[config.mk]
export PLATFORM = ihp-sg13g2
export DESIGN_NAME = pipe_stage_buf
export DESIGN_NICKNAME = d
export VERILOG_FILES = /design/src/rtl/pipe_stage_buf.sv
export SDC_FILE = /design/constraint.sdc
export NUM_CORES = 1
export LEC_CHECK = 0
export BUFFER_PORTS_ARGS = -buffer_cell sg13g2_buf_2
export CAP_MARGIN = 20
export CORE_AREA = 18 18 137 169
export CTS_CLUSTER_SIZE = 6
export DETAILED_ROUTE_END_ITERATION = 8
export DIE_AREA = 0 0 155 187
export GPL_ROUTABILITY_DRIVEN = 0
export MAX_ROUTING_LAYER = Metal4
export PLACE_DENSITY_LB_ADDON = 0.3
export SYNTH_ARGS = -nofsm -noshare
export SYNTH_HDL_FRONTEND = slang
export SYNTH_SLANG_ARGS = --single-unit
[constraint.sdc]
create_clock -name clk_i -period 7.1 [get_ports clk_i]
set_input_delay 1.775 -clock clk_i [delete_from_list [all_inputs] [get_ports clk_i]]
set_output_delay 1.775 -clock clk_i [all_outputs]
set_load 0.01 [all_outputs]
[src/rtl/pipe_stage_buf.sv]
// In-order DEPTH-entry pipeline stage buffer carrying {hit, data} with valid/ready handshakes,
// freeze/flush control and saturating stall/squash statistics.
module pipe_stage_buf #(
  parameter int WIDTH = 32,
  parameter int DEPTH = 2,
  parameter int CNT_W = 16
) (
  input  logic                       clk_i,
  input  logic                       rst_i,
  input  logic                       in_valid_i,
  output logic                       in_ready_o,
  input  logic [WIDTH-1:0]           in_data_i,
  input  logic                       in_hit_i,
  output logic                       out_valid_o,
  input  logic                       out_ready_i,
  output logic [WIDTH-1:0]           out_data_o,
  output logic                       out_hit_o,
  input  logic                       freeze_i,
  input  logic                       flush_i,
  output logic [$clog2(DEPTH+1)-1:0] occupancy_o,
  output logic [CNT_W-1:0]           stall_cnt_o,
  output logic [CNT_W-1:0]           squash_cnt_o
);

  localparam int PTR_W = (DEPTH > 1) ? $clog2(DEPTH) : 1;
  localparam int OCC_W = $clog2(DEPTH+1);
  localparam int SUM_W = ((CNT_W > OCC_W) ? CNT_W : OCC_W) + 1;
  localparam logic [SUM_W-1:0] SQ_MAX = SUM_W'({CNT_W{1'b1}});

  logic [WIDTH:0]     mem_q [DEPTH];
  logic [PTR_W-1:0]   head_q, head_d;
  logic [PTR_W-1:0]   tail_q, tail_d;
  logic [OCC_W-1:0]   count_q, count_d;
  logic [CNT_W-1:0]   stall_q, stall_d;
  logic [CNT_W-1:0]   squash_q, squash_d;
  logic               enq, deq, wr_en, stall_ev;
  logic [SUM_W-1:0]   sq_sum;

  // Explicit wrap so non-power-of-two depths never index past the last entry.
  function automatic logic [PTR_W-1:0] ptr_next(input logic [PTR_W-1:0] p);
    return (p == PTR_W'(DEPTH-1)) ? '0 : p + 1'b1;
  endfunction

  assign in_ready_o  = !freeze_i && !flush_i && (count_q < OCC_W'(DEPTH));
  assign out_valid_o = (count_q != '0);
  assign enq         = in_valid_i && in_ready_o;
  assign deq         = out_valid_o && out_ready_i && !freeze_i && !flush_i;
  assign stall_ev    = in_valid_i && !in_ready_o && !flush_i;
  assign sq_sum      = SUM_W'(squash_q) + SUM_W'(count_q);

  assign out_data_o   = mem_q[head_q][WIDTH-1:0];
  assign out_hit_o    = mem_q[head_q][WIDTH];
  assign occupancy_o  = count_q;
  assign stall_cnt_o  = stall_q;
  assign squash_cnt_o = squash_q;

  always_comb begin
    head_d   = head_q;
    tail_d   = tail_q;
    count_d  = count_q;
    stall_d  = stall_q;
    squash_d = squash_q;
    wr_en    = 1'b0;
    if (stall_ev && (stall_q != '1)) begin
      stall_d = stall_q + 1'b1;
    end
    if (flush_i) begin
      head_d   = '0;
      tail_d   = '0;
      count_d  = '0;
      squash_d = (sq_sum > SQ_MAX) ? '1 : sq_sum[CNT_W-1:0];
    end else if (!freeze_i) begin
      if (enq) begin
        wr_en  = 1'b1;
        tail_d = ptr_next(tail_q);
      end
      if (deq) begin
        head_d = ptr_next(head_q);
      end
      if (enq && !deq) begin
        count_d = count_q + 1'b1;
      end else if (deq && !enq) begin
        count_d = count_q - 1'b1;
      end
    end
  end

  always_ff @(posedge clk_i or posedge rst_i) begin
    if (rst_i) begin
      head_q   <= '0;
      tail_q   <= '0;
      count_q  <= '0;
      stall_q  <= '0;
      squash_q <= '0;
      for (int i = 0; i < DEPTH; i++) begin
        mem_q[i] <= '0;
      end
    end else begin
      head_q   <= head_d;
      tail_q   <= tail_d;
      count_q  <= count_d;
      stall_q  <= stall_d;
      squash_q <= squash_d;
      if (wr_en) begin
        mem_q[tail_q] <= {in_hit_i, in_data_i};
      end
    end
  end

endmodule

==> flow_summary.ini, run 1 <==
[global_route]
antenna_found_initial = 0
grt_max_degree = 17
grt_pass1_wl_um = 22800
gr-usage-all-layers_pct = 9.70
grt_pass1_vias = 3525
grt.overflow.total = 0

[timing]
worstMarginPinSlew_ns = 0.370
final_max_slew_viol_count = 0
rsz0062_at_grt = no
finalSetupViolations = 0
whs_ns = 0.292
tns_ns = 0
slew_headroom_pct = 85.3
fin_crit_ns = 3.88
drv_fanout = 1
clock_skew_ns = 0.00286
final_hold_viol_count = 0
fin_crit_sh_pct = 54.7
fmaxAchievable_mhz = 258

[critical_path]
cp_top_family = buffers and inverters
crit_type = primary input to output port
cp_slowest_cell = nor3_1
startpoint_type = primary input
critPathMaxStageDelay_ns = 0.13
critPathMaxFanout = 6
critPathBufInv = 2
worstPathArrival_ns = 2.11
crit_top_cell = buf_2
cp_cell_sequence = buf_2 > nor3_1 > buf_2
critPathCaptureType = output port
required_ns = 5.33

[hold_path]
hold_class = flop to flop

[final_layout]
syn_to_final_growth_pct = 20.1
drive_gt1_share_pct = 25.8
diodes = 0
nFillCells = 898
final_cell_mix = mux2_1, buf_2, dfrbpq_1, buf_1, nand2_1
layout_commonest_cell = mux2_1
finish.net_count = 546
fin_area_um2 = 10300

[power_and_ir_drop]
power.combinational.fraction_pct = 13.1
switching_power_w = 0.000313
swShare_pct = 18.1
p_leak_nw = 517
seq_power_share_pct = 57.6
pwr-share-clk_pct = 29.3
power_density_nw_per_um2 = 167
peakVddDrop_uv = 1220
p_int_w = 0.00142

[clock_network]
clk_latency_ns = 0.29
cts_setup_buffers = 0
ctsHoldBuffers = 0
clock_path_buffers = 2
cts-root-buf = buf_8
clock-sinks = 102
cts_buffers = 17
path_clk_slew_ns = 0.03
post_cts_resized = 0
cts_max_level = 4
cts_tree = built

[yosys]
synth_seq_cells = 102
synth_cells = 367
yosysWarnings = 1
syn_avg_cell_area_um2 = 23.4
syn_nets = 406
synth.yosys.seq_area_share_pct = 58.1
netlist_area_um2 = 8600
synth.distinct_cells = 31

[route]
vias_per_cell = 6.04
routed_wl_um = 14400
dr.pass1.iters = 4
vias = 3112
ant_nets = 0
wl_per_cell_um = 28.0
drc = 0
drt-initial-drc-count = 103

[placed_design]
hpwl_um = 11100
dpl_cell_area_um2 = 9530
port_buffers = 107

[floorplan]
die_area_um2 = 29000
coreArea_um2 = 17500
rows = 39
die_w_um = 155
tapCellCount = 0
ios = 108
start_util_pct = 49.2
die_y_um = 187

[run]
drv_cap = 0

[run_status]
violations = fanout limit
outcome = finished, violations left
through the flow:
step	worst slack [ns]	utilization (%)	cells	total power [W]
final	3.22	59.1	515	0.00173
after global routing	3.19	59.1	515	0.00180
after CTS	3.22	59.1	515	0.00175
after detailed placement	3.22	54.5	488	0.00123
after global placement	3.24	54.5	488	0.00122
after floorplan	3.29	-	367	0.00113
Yosys cell counts:
cell | count | share of area [%]
buf_4 | 8 | 1.4
nand4_1 | 8 | 1.0
nor2b_2 | 1 | 0.15
nand2b_1 | 2 | 0.21
buf_2 | 3 | 0.32
nor4_1 | 1 | 0.13
or4_1 | 1 | 0.17
nor2b_1 | 4 | 0.42
a22oi_1 | 1 | 0.13
nand3_1 | 10 | 1.1
nor2_1 | 9 | 0.76
mux2_1 | 108 | 23
buf_8 | 5 | 1.4
nor3_1 | 2 | 0.21
or2_1 | 4 | 0.42
nor3_2 | 1 | 0.19
xor2_1 | 4 | 0.68
and3_1 | 3 | 0.44
nand2_1 | 20 | 1.7
nor2_2 | 3 | 0.38
a21oi_1 | 13 | 1.4
or3_1 | 1 | 0.15
a221oi_1 | 1 | 0.17
inv_1 | 9 | 0.57
buf_1 | 5 | 0.42
dfrbpq_1 | 102 | 58
nor4_2 | 4 | 1.0
and4_1 | 2 | 0.34
and2_1 | 10 | 1.1
xnor2_1 | 10 | 1.7
o21ai_1 | 12 | 1.3
power by group through the flow:
stage	Combinational, W	Clock [W]	Sequential (W)
after floorplan	0.000138	0	0.000997
after global placement	0.000225	0	0.000998
after detailed placement	0.000229	0	0.00100
after CTS	0.000231	0.000518	0.000996
after global routing	0.000250	0.000541	0.00101
final	0.000226	0.000507	0.000996
registers in the layout (all words and copies together), names as in the netlist:
signal / flops
mem_q: 66
squash_cnt_o: 16
stall_cnt_o: 16
occupancy_o: 2
head_q: 1
tail_q: 1
kinds of logic (layout without fill, tap and decap cells):
logic type             count (synthesis)  after routing  synth area share, %
AO/OA/AOI/OAI                         27             27                 2.93
XOR/XNOR                              14             14                 2.36
buffers and inverters                 30            178                 4.03
flip-flops                           102            102                 58.1
multiplexers                         108            108                 22.8
AND/OR/NAND/NOR                       86             86                 9.79
routing by layer:
layer	up-vias	routed length, um	GRT usage, %
Metal1	1667	-	-
Metal2	1436	7650	17.0
Metal3	9	6750	11.5
Metal4	0	23	0
Metal5	-	0	-
worst register-to-register path: stages (launching register included):
cell and delay (ns):
dfrbpq_1 0.23, buf_1 0.18, nor3_2 0.07, nand2_1 0.08, buf_1 0.20, buf_1 0.25, buf_1 0.26, mux2_1 0.21
cell type report:
| class | count | area, um2 | area share [%] |
|---|---|---|---|
| clock buffer | 17 | 749 | 7.25 |
| clock inverter | 10 | 54.4 | 0.527 |
| inverter | 9 | 49.0 | 0.474 |
| multi-input combinational | 235 | 3260 | 31.5 |
| sequential | 102 | 5000 | 48.4 |
| timing repair buffer | 142 | 1220 | 11.9 |
worst paths after layout:
kind,from,endpoint,slack [ns],cells after the start
max in group asynchronous,rst_i,mem_q[23],4.40,6
worst max register to register,occupancy_o[1],mem_q[23],5.49,7
min in group asynchronous,rst_i,stall_cnt_o[1],1.77,2
worst min-delay path,stall_cnt_o[13],stall_cnt_o[13],0.29,1
worst max-delay path,flush_i,in_ready_o,3.22,3
worst min register to register,stall_cnt_o[13],stall_cnt_o[13],0.29,1
No activity file was read; power rests on OpenSTA's default activity.
==> inputs of run 2 (changes only) <==
--- a/config.mk
+++ b/config.mk
@@ -5,6 +5,7 @@
 export SDC_FILE = /design/constraint.sdc
 export NUM_CORES = 1
 export LEC_CHECK = 0
+export ABC_AREA = 1
 export BUFFER_PORTS_ARGS = -buffer_cell sg13g2_buf_2
 export CAP_MARGIN = 20
 export CORE_AREA = 18 18 137 169
==> constraint.sdc (replaced) <==
create_clock -name clk_i -period 3.6 [get_ports clk_i]
set_input_delay 0.9 -clock clk_i [delete_from_list [all_inputs] [get_ports clk_i]]
set_output_delay 0.9 -clock clk_i [all_outputs]
set_load 0.01 [all_outputs]
==> run 2 against run 1 <==
Compared with the run above:
- synthesized cell count grew 32%
- setup slack worse by 1.9 ns
- largest power group unchanged
- combinational power increased to 3.4 times the previous value
- the run still ends with fanout limit unresolved
- highest routed layer unchanged
- clock power up 97%
==> flow_summary.ini, run 2 <==
[power_and_ir_drop]
swShare_pct = 21.4
peakVddDrop_uv = 4950
pwr-share-clk_pct = 25.0
switching_power_w = 0.000859
power_density_nw_per_um2 = 386
p_int_w = 0.00315
p_leak_nw = 510
seq_power_share_pct = 56.1
power.combinational.fraction_pct = 18.9

[timing]
final_hold_viol_count = 0
setup_ws_ns = 1.29
drv_fanout = 1
worstMarginPinSlew_ns = 0.294
finalSetupViolations = 0
rsz0062_at_grt = no
fmaxAchievable_mhz = 433
fin_crit_sh_pct = 64.2
tns_ns = 0
slew_headroom_pct = 88.3
clock_skew_ns = 0.00344
final_max_slew_viol_count = 0
fin_crit_ns = 2.31

[critical_path]
worstPathArrival_ns = 1.41
required_ns = 2.70
critPathCaptureType = output port
cp_cell_sequence = buf_1 > buf_1 > mux2_1 > buf_2
cp_slowest_cell = dfrbpq_1
worstRegToRegCells = 9
crit_type = flop to output port
critPathMaxFanout = 8
critPathMaxStageDelay_ns = 0.29
startpoint_type = flop
crit_top_cell = buf_1
crit_cells = 4
critPathBufInv = 3
cp_top_family = buffers and inverters

[route]
routed_wl_um = 14800
routed-wl-metal3_um = 6720
wl_metal2_um = 8010
vias_per_cell = 5.56
ant_nets = 0
metal4_length_um = 108
drc = 0
vias = 3533
drt-initial-drc-count = 173
dr.pass1.iters = 4
wl_per_cell_um = 23.3

[final_layout]
finish.net_count = 667
top_register = mem_q
final_cell_mix = buf_2, dfrbpq_1, nand2_1, o21ai_1, inv_1
diodes = 0
final_util_pct = 59.4
drive_gt1_share_pct = 22.6
layoutNonFillerInstCount = 636
syn_to_final_growth_pct = 21.2
layout_commonest_cell = buf_2
largest_reg_flops = 66

[yosys]
synth_seq_cells = 102
ys_top_cells_by_count = dfrbpq_1, nand2_1, o21ai_1
syn_nets = 522
synthTopCellsByArea = dfrbpq_1, o21ai_1, nand2_1, mux2_1, inv_1
synth_top_area_cell = dfrbpq_1
synth_cells = 483
synth.top_cell.area_share_pct = 58.4
synth.most_common_cell = dfrbpq_1
synth_ff_type = dfrbpq_1
yosysWarnings = 1
netlist_area_um2 = 8560
synth.distinct_cells = 29
syn_avg_cell_area_um2 = 17.7
synth.yosys.seq_area_share_pct = 58.4

[placed_design]
port_buffers = 107
hpwl_um = 11800
pre_cts_slack_ns = 1.14
dp_cells = 609

[hold_path]
hold_class = flop to flop
whs_path_depth = 2

[clock_network]
clock-sinks = 102
clk_latency_ns = 0.29
cts_setup_buffers = 0
ctsHoldBuffers = 0
cts_max_level = 4
cts_buffers = 17
clock_path_buffers = 2
cts_tree = built
path_clk_slew_ns = 0.03
cts-root-buf = buf_8
post_cts_resized = 0

[floorplan]
rows = 39
start_util_pct = 49.0
die_y_um = 187
coreArea_um2 = 17500
tapCellCount = 0
die_area_um2 = 29000
die_w_um = 155
ios = 108

[global_route]
grt.metal4_usage_pct = 0
grt_busiest_layer = Metal2
grtUsagemetal3_pct = 11.6
grt.overflow.total = 0
metal2_usage_pct = 17.9
grt_pass1_wl_um = 23900
grt_max_degree = 17
grt_pass1_vias = 3838
antenna_found_initial = 0
gr-usage-all-layers_pct = 10.0

[run_status]
violations = fanout limit
outcome = finished, violations left

[run]
drv_cap = 0
run 2: changes by cell type after synthesis, sizes merged, moves of 4 or more:
| cell | before | now |
|---|---|---|
| or2 | 4 | 0 |
| inv | 9 | 57 |
| and2 | 10 | 2 |
| nand2 | 20 | 101 |
| nand3 | 10 | 17 |
| mux2 | 108 | 33 |
| nand4 | 8 | 1 |
| nor2 | 12 | 22 |
| o21ai | 12 | 76 |
run 2: power groups by stage:
stage | logic (W) | clock network (W) | registers, W
3_3_place_gp | 0.000748 | 0 | 0.00226
2_1_floorplan | 0.000470 | 0 | 0.00224
6_report | 0.000759 | 0.00100 | 0.00225
5_1_grt | 0.000851 | 0.00106 | 0.00228
4_1_cts | 0.000775 | 0.00102 | 0.00225
3_5_place_dp | 0.000771 | 0 | 0.00226
run 2: cells by family (layout without fill, tap and decap cells):
| logic type | Yosys count | in the layout | synth area share [%] |
|---|---|---|---|
| and+or+nand+nor | 161 | 161 | 15.5 |
| DFF | 102 | 102 | 58.4 |
| AOI/OAI and AO/OA | 91 | 91 | 9.66 |
| buffers and inverters | 80 | 233 | 6.76 |
| muxes | 33 | 33 | 6.99 |
| xor gates and xnor gates | 16 | 16 | 2.71 |
run 2: per-stage QoR:
| step | total power [W] | area (um2) | hold WS, ns |
|---|---|---|---|
| final | 0.00401 | 10400 | 0.287 |
| after global routing | 0.00420 | 10400 | 0.305 |
| after CTS | 0.00405 | 10400 | 0.290 |
| after detailed placement | 0.00304 | 9570 | 0.281 |
| after global placement | 0.00300 | 9570 | 0.277 |
| after floorplan | 0.00271 | 8560 | 0.267 |
run 2: path summary, 6_finish.rpt:
kind	from	to	slack [ns]
max reg2reg	occupancy_o[1]	mem_q[41]	1.86
max in group asynchronous	rst_i	mem_q[57]	1.79
min reg2reg	mem_q[46]	mem_q[46]	0.29
min	mem_q[46]	mem_q[46]	0.29
max	head_q	out_data_o[26]	1.29
min in group asynchronous	rst_i	occupancy_o[0]	0.90
run 2: area by class of cell:
type | instances | area, um2
Timing Repair Buffer | 149 | 1280
Clock buffer | 17 | 749
Sequential cell | 102 | 5000
Multi-Input combinational cell | 301 | 2990
Clock inverter | 10 | 54.4
Fill cell | 923 | 7100
Inverter | 57 | 312
run 2: tightest hold or removal path, delay by kind of cell (launching register included):
| kind | cells | cell delay [ns] |
|---|---|---|
| AOI/OAI and AO/OA | 1 | 0.04 |
| DFF | 1 | 0.18 |
| and+or+nand+nor | 1 | 0.04 |
run 2: routing by layer:
layer   part of all wire (%)  vias up
Metal1                     -     1940
Metal2                    54     1574
Metal3                    45       19
Metal4                  0.73        0
Metal5                     0        -
==> inputs of run 3 (changes only) <==
==> constraint.sdc (replaced) <==
create_clock -name clk_i -period 2.15 [get_ports clk_i]
set_input_delay 0.5375 -clock clk_i [delete_from_list [all_inputs] [get_ports clk_i]]
set_output_delay 0.5375 -clock clk_i [all_outputs]
set_load 0.01 [all_outputs]
==> run 3 against run 2 <==
Compared with the run above:
- the run still ends with fanout limit unresolved
- first-iteration DRC count grew 3.5%
- final area increased by 0.51%
- global-route usage grew 0.35 points
- routed wire length is 4.1% higher
- clock power up 68%
- non-clock buffer count up 6
- setup slack worse by 0.99 ns
- via count increased by 2.2%
- register-to-register slack worse by 1.2 ns
- sequential cell count is the same
- core utilization grew 0.30 points
- clock-buffer cell count stayed put
- largest cell class unchanged
==> flow_summary.ini, run 3 (synthesis gave the netlist of run 2 again) <==
[final_layout]
final_cell_mix = buf_2, dfrbpq_1, nand2_1, o21ai_1, inv_1
top_register = mem_q
syn_to_final_growth_pct = 21.8
diodes = 0
fin_area_um2 = 10400
largest_reg_flops = 66
layout_commonest_cell = buf_2
drive_gt1_share_pct = 22.7
finish.net_count = 673
final_util_pct = 59.7

[clock_network]
cts_setup_buffers = 0
clock_path_buffers = 2
cts-root-buf = buf_8
cts_max_level = 4
cts_tree = built
path_clk_slew_ns = 0.03
cts_buffers = 17
clk_latency_ns = 0.30
clock-sinks = 102
post_cts_resized = 0
ctsHoldBuffers = 0

[power_and_ir_drop]
power_density_nw_per_um2 = 646
peakVddDrop_uv = 8120
p_leak_nw = 500
p_total_w = 0.00674

[timing]
tns_ns = 0
clock_skew_ns = 0.00593
drv_fanout = 1
worstMarginPinSlew_ns = 0.301
fin_crit_ns = 1.85
final_hold_viol_count = 0
fin_crit_sh_pct = 86.3
fmaxAchievable_mhz = 539
slew_headroom_pct = 88.0
final_max_slew_viol_count = 0
finalSetupViolations = 0
rsz0062_at_grt = no
setup_ws_ns = 0.295

[critical_path]
r2r_start = occupancy_o[0]
critPathMaxStageDelay_ns = 0.29
cp_cell_sequence = buf_2 > buf_1 > mux2_1 > buf_2
crit_type = flop to output port
crit_start = head_q
crit_top_cell = buf_2
worstPathArrival_ns = 1.32
critPathCaptureType = output port
required_ns = 1.61
startpoint_type = flop
critPathMaxFanout = 8
cp_slowest_cell = dfrbpq_1

[placed_design]
dpl_cell_area_um2 = 9630
hpwl_um = 12200
pre_cts_slack_ns = 0.430
port_buffers = 107

[floorplan]
die_y_um = 187
die_area_um2 = 29000
start_util_pct = 49.0
ios = 108
tapCellCount = 0
rows = 39
die_w_um = 155
coreArea_um2 = 17500

[route]
drc = 0
dr.pass1.iters = 4
ant_nets = 0
wl_per_cell_um = 24.1
drt-initial-drc-count = 179
vias_per_cell = 5.62
routed_wl_um = 15400
vias = 3609

[global_route]
grt.metal4_usage_pct = 0
grtUsagemetal3_pct = 11.4
antenna_found_initial = 0
grt_pass1_wl_um = 24500
grt_pass1_vias = 3861
gr-usage-all-layers_pct = 10.4
grt_busiest_layer = Metal2
metal2_usage_pct = 19.3
grt.overflow.total = 0
grt_max_degree = 17

[hold_path]
worstHoldStart = mem_q[57]
hold_class = flop to flop

[run]
drv_cap = 0

[run_status]
violations = fanout limit
outcome = finished, violations left
-- run 3: cell types whose count changed in the layout (fill, tap and decap cells not counted) --
cell   previous run  this run
buf_1            40        45
buf_4             0         1
inv_1            66        65
inv_2             1         2
-- run 3: cell type report --
cell class,instances,area [um2]
clock buffers,17,749
inverters,57,314
multi-input cells,301,2990
repair buffers,155,1330
flip-flops and latches,102,5000
fillers,953,7050
clock inverters,10,54.4
-- run 3: metrics by stage --
stage | std cells | hold slack (ns)
floorplan | 483 | 0.267
global placement | 615 | 0.277
detailed placement | 615 | 0.281
CTS | 642 | 0.290
global route | 642 | 0.301
finish | 642 | 0.287
-- run 3: critical path: cells and delay by family (launching register included) --
kind / cells / cell delay (ns)
buffers and inverters: 3 / 0.50
muxes: 1 / 0.23
DFF: 1 / 0.29
-- run 3: where the power goes --
group,internal [W],switching [W],total [W]
Combinational,0.000658,0.000619,0.00128
Clock,0.00113,0.000555,0.00168
Sequential,0.00349,0.000283,0.00378
Total,0.00528,0.00146,0.00674
-- run 3: path summary, 6_finish.rpt --
| check | endpoint | slack (ns) | cells past startpoint |
|---|---|---|---|
| worst min-delay path | mem_q[57] | 0.29 | 2 |
| min in group asynchronous | mem_q[60] | 0.50 | 2 |
| worst max register to register | squash_cnt_o[4] | 0.71 | 7 |
| worst max-delay path | out_data_o[15] | 0.30 | 4 |
| max in group asynchronous | mem_q[21] | 1.13 | 4 |
| worst min register to register | mem_q[57] | 0.29 | 2 |
-- run 3: per-layer routing --
layer	vias up	part of all wire, %	wire length, um
Metal1	1959	-	-
Metal5	-	0	0
Metal4	0	0.88	136
Metal3	26	44	6840
Metal2	1624	55	8470
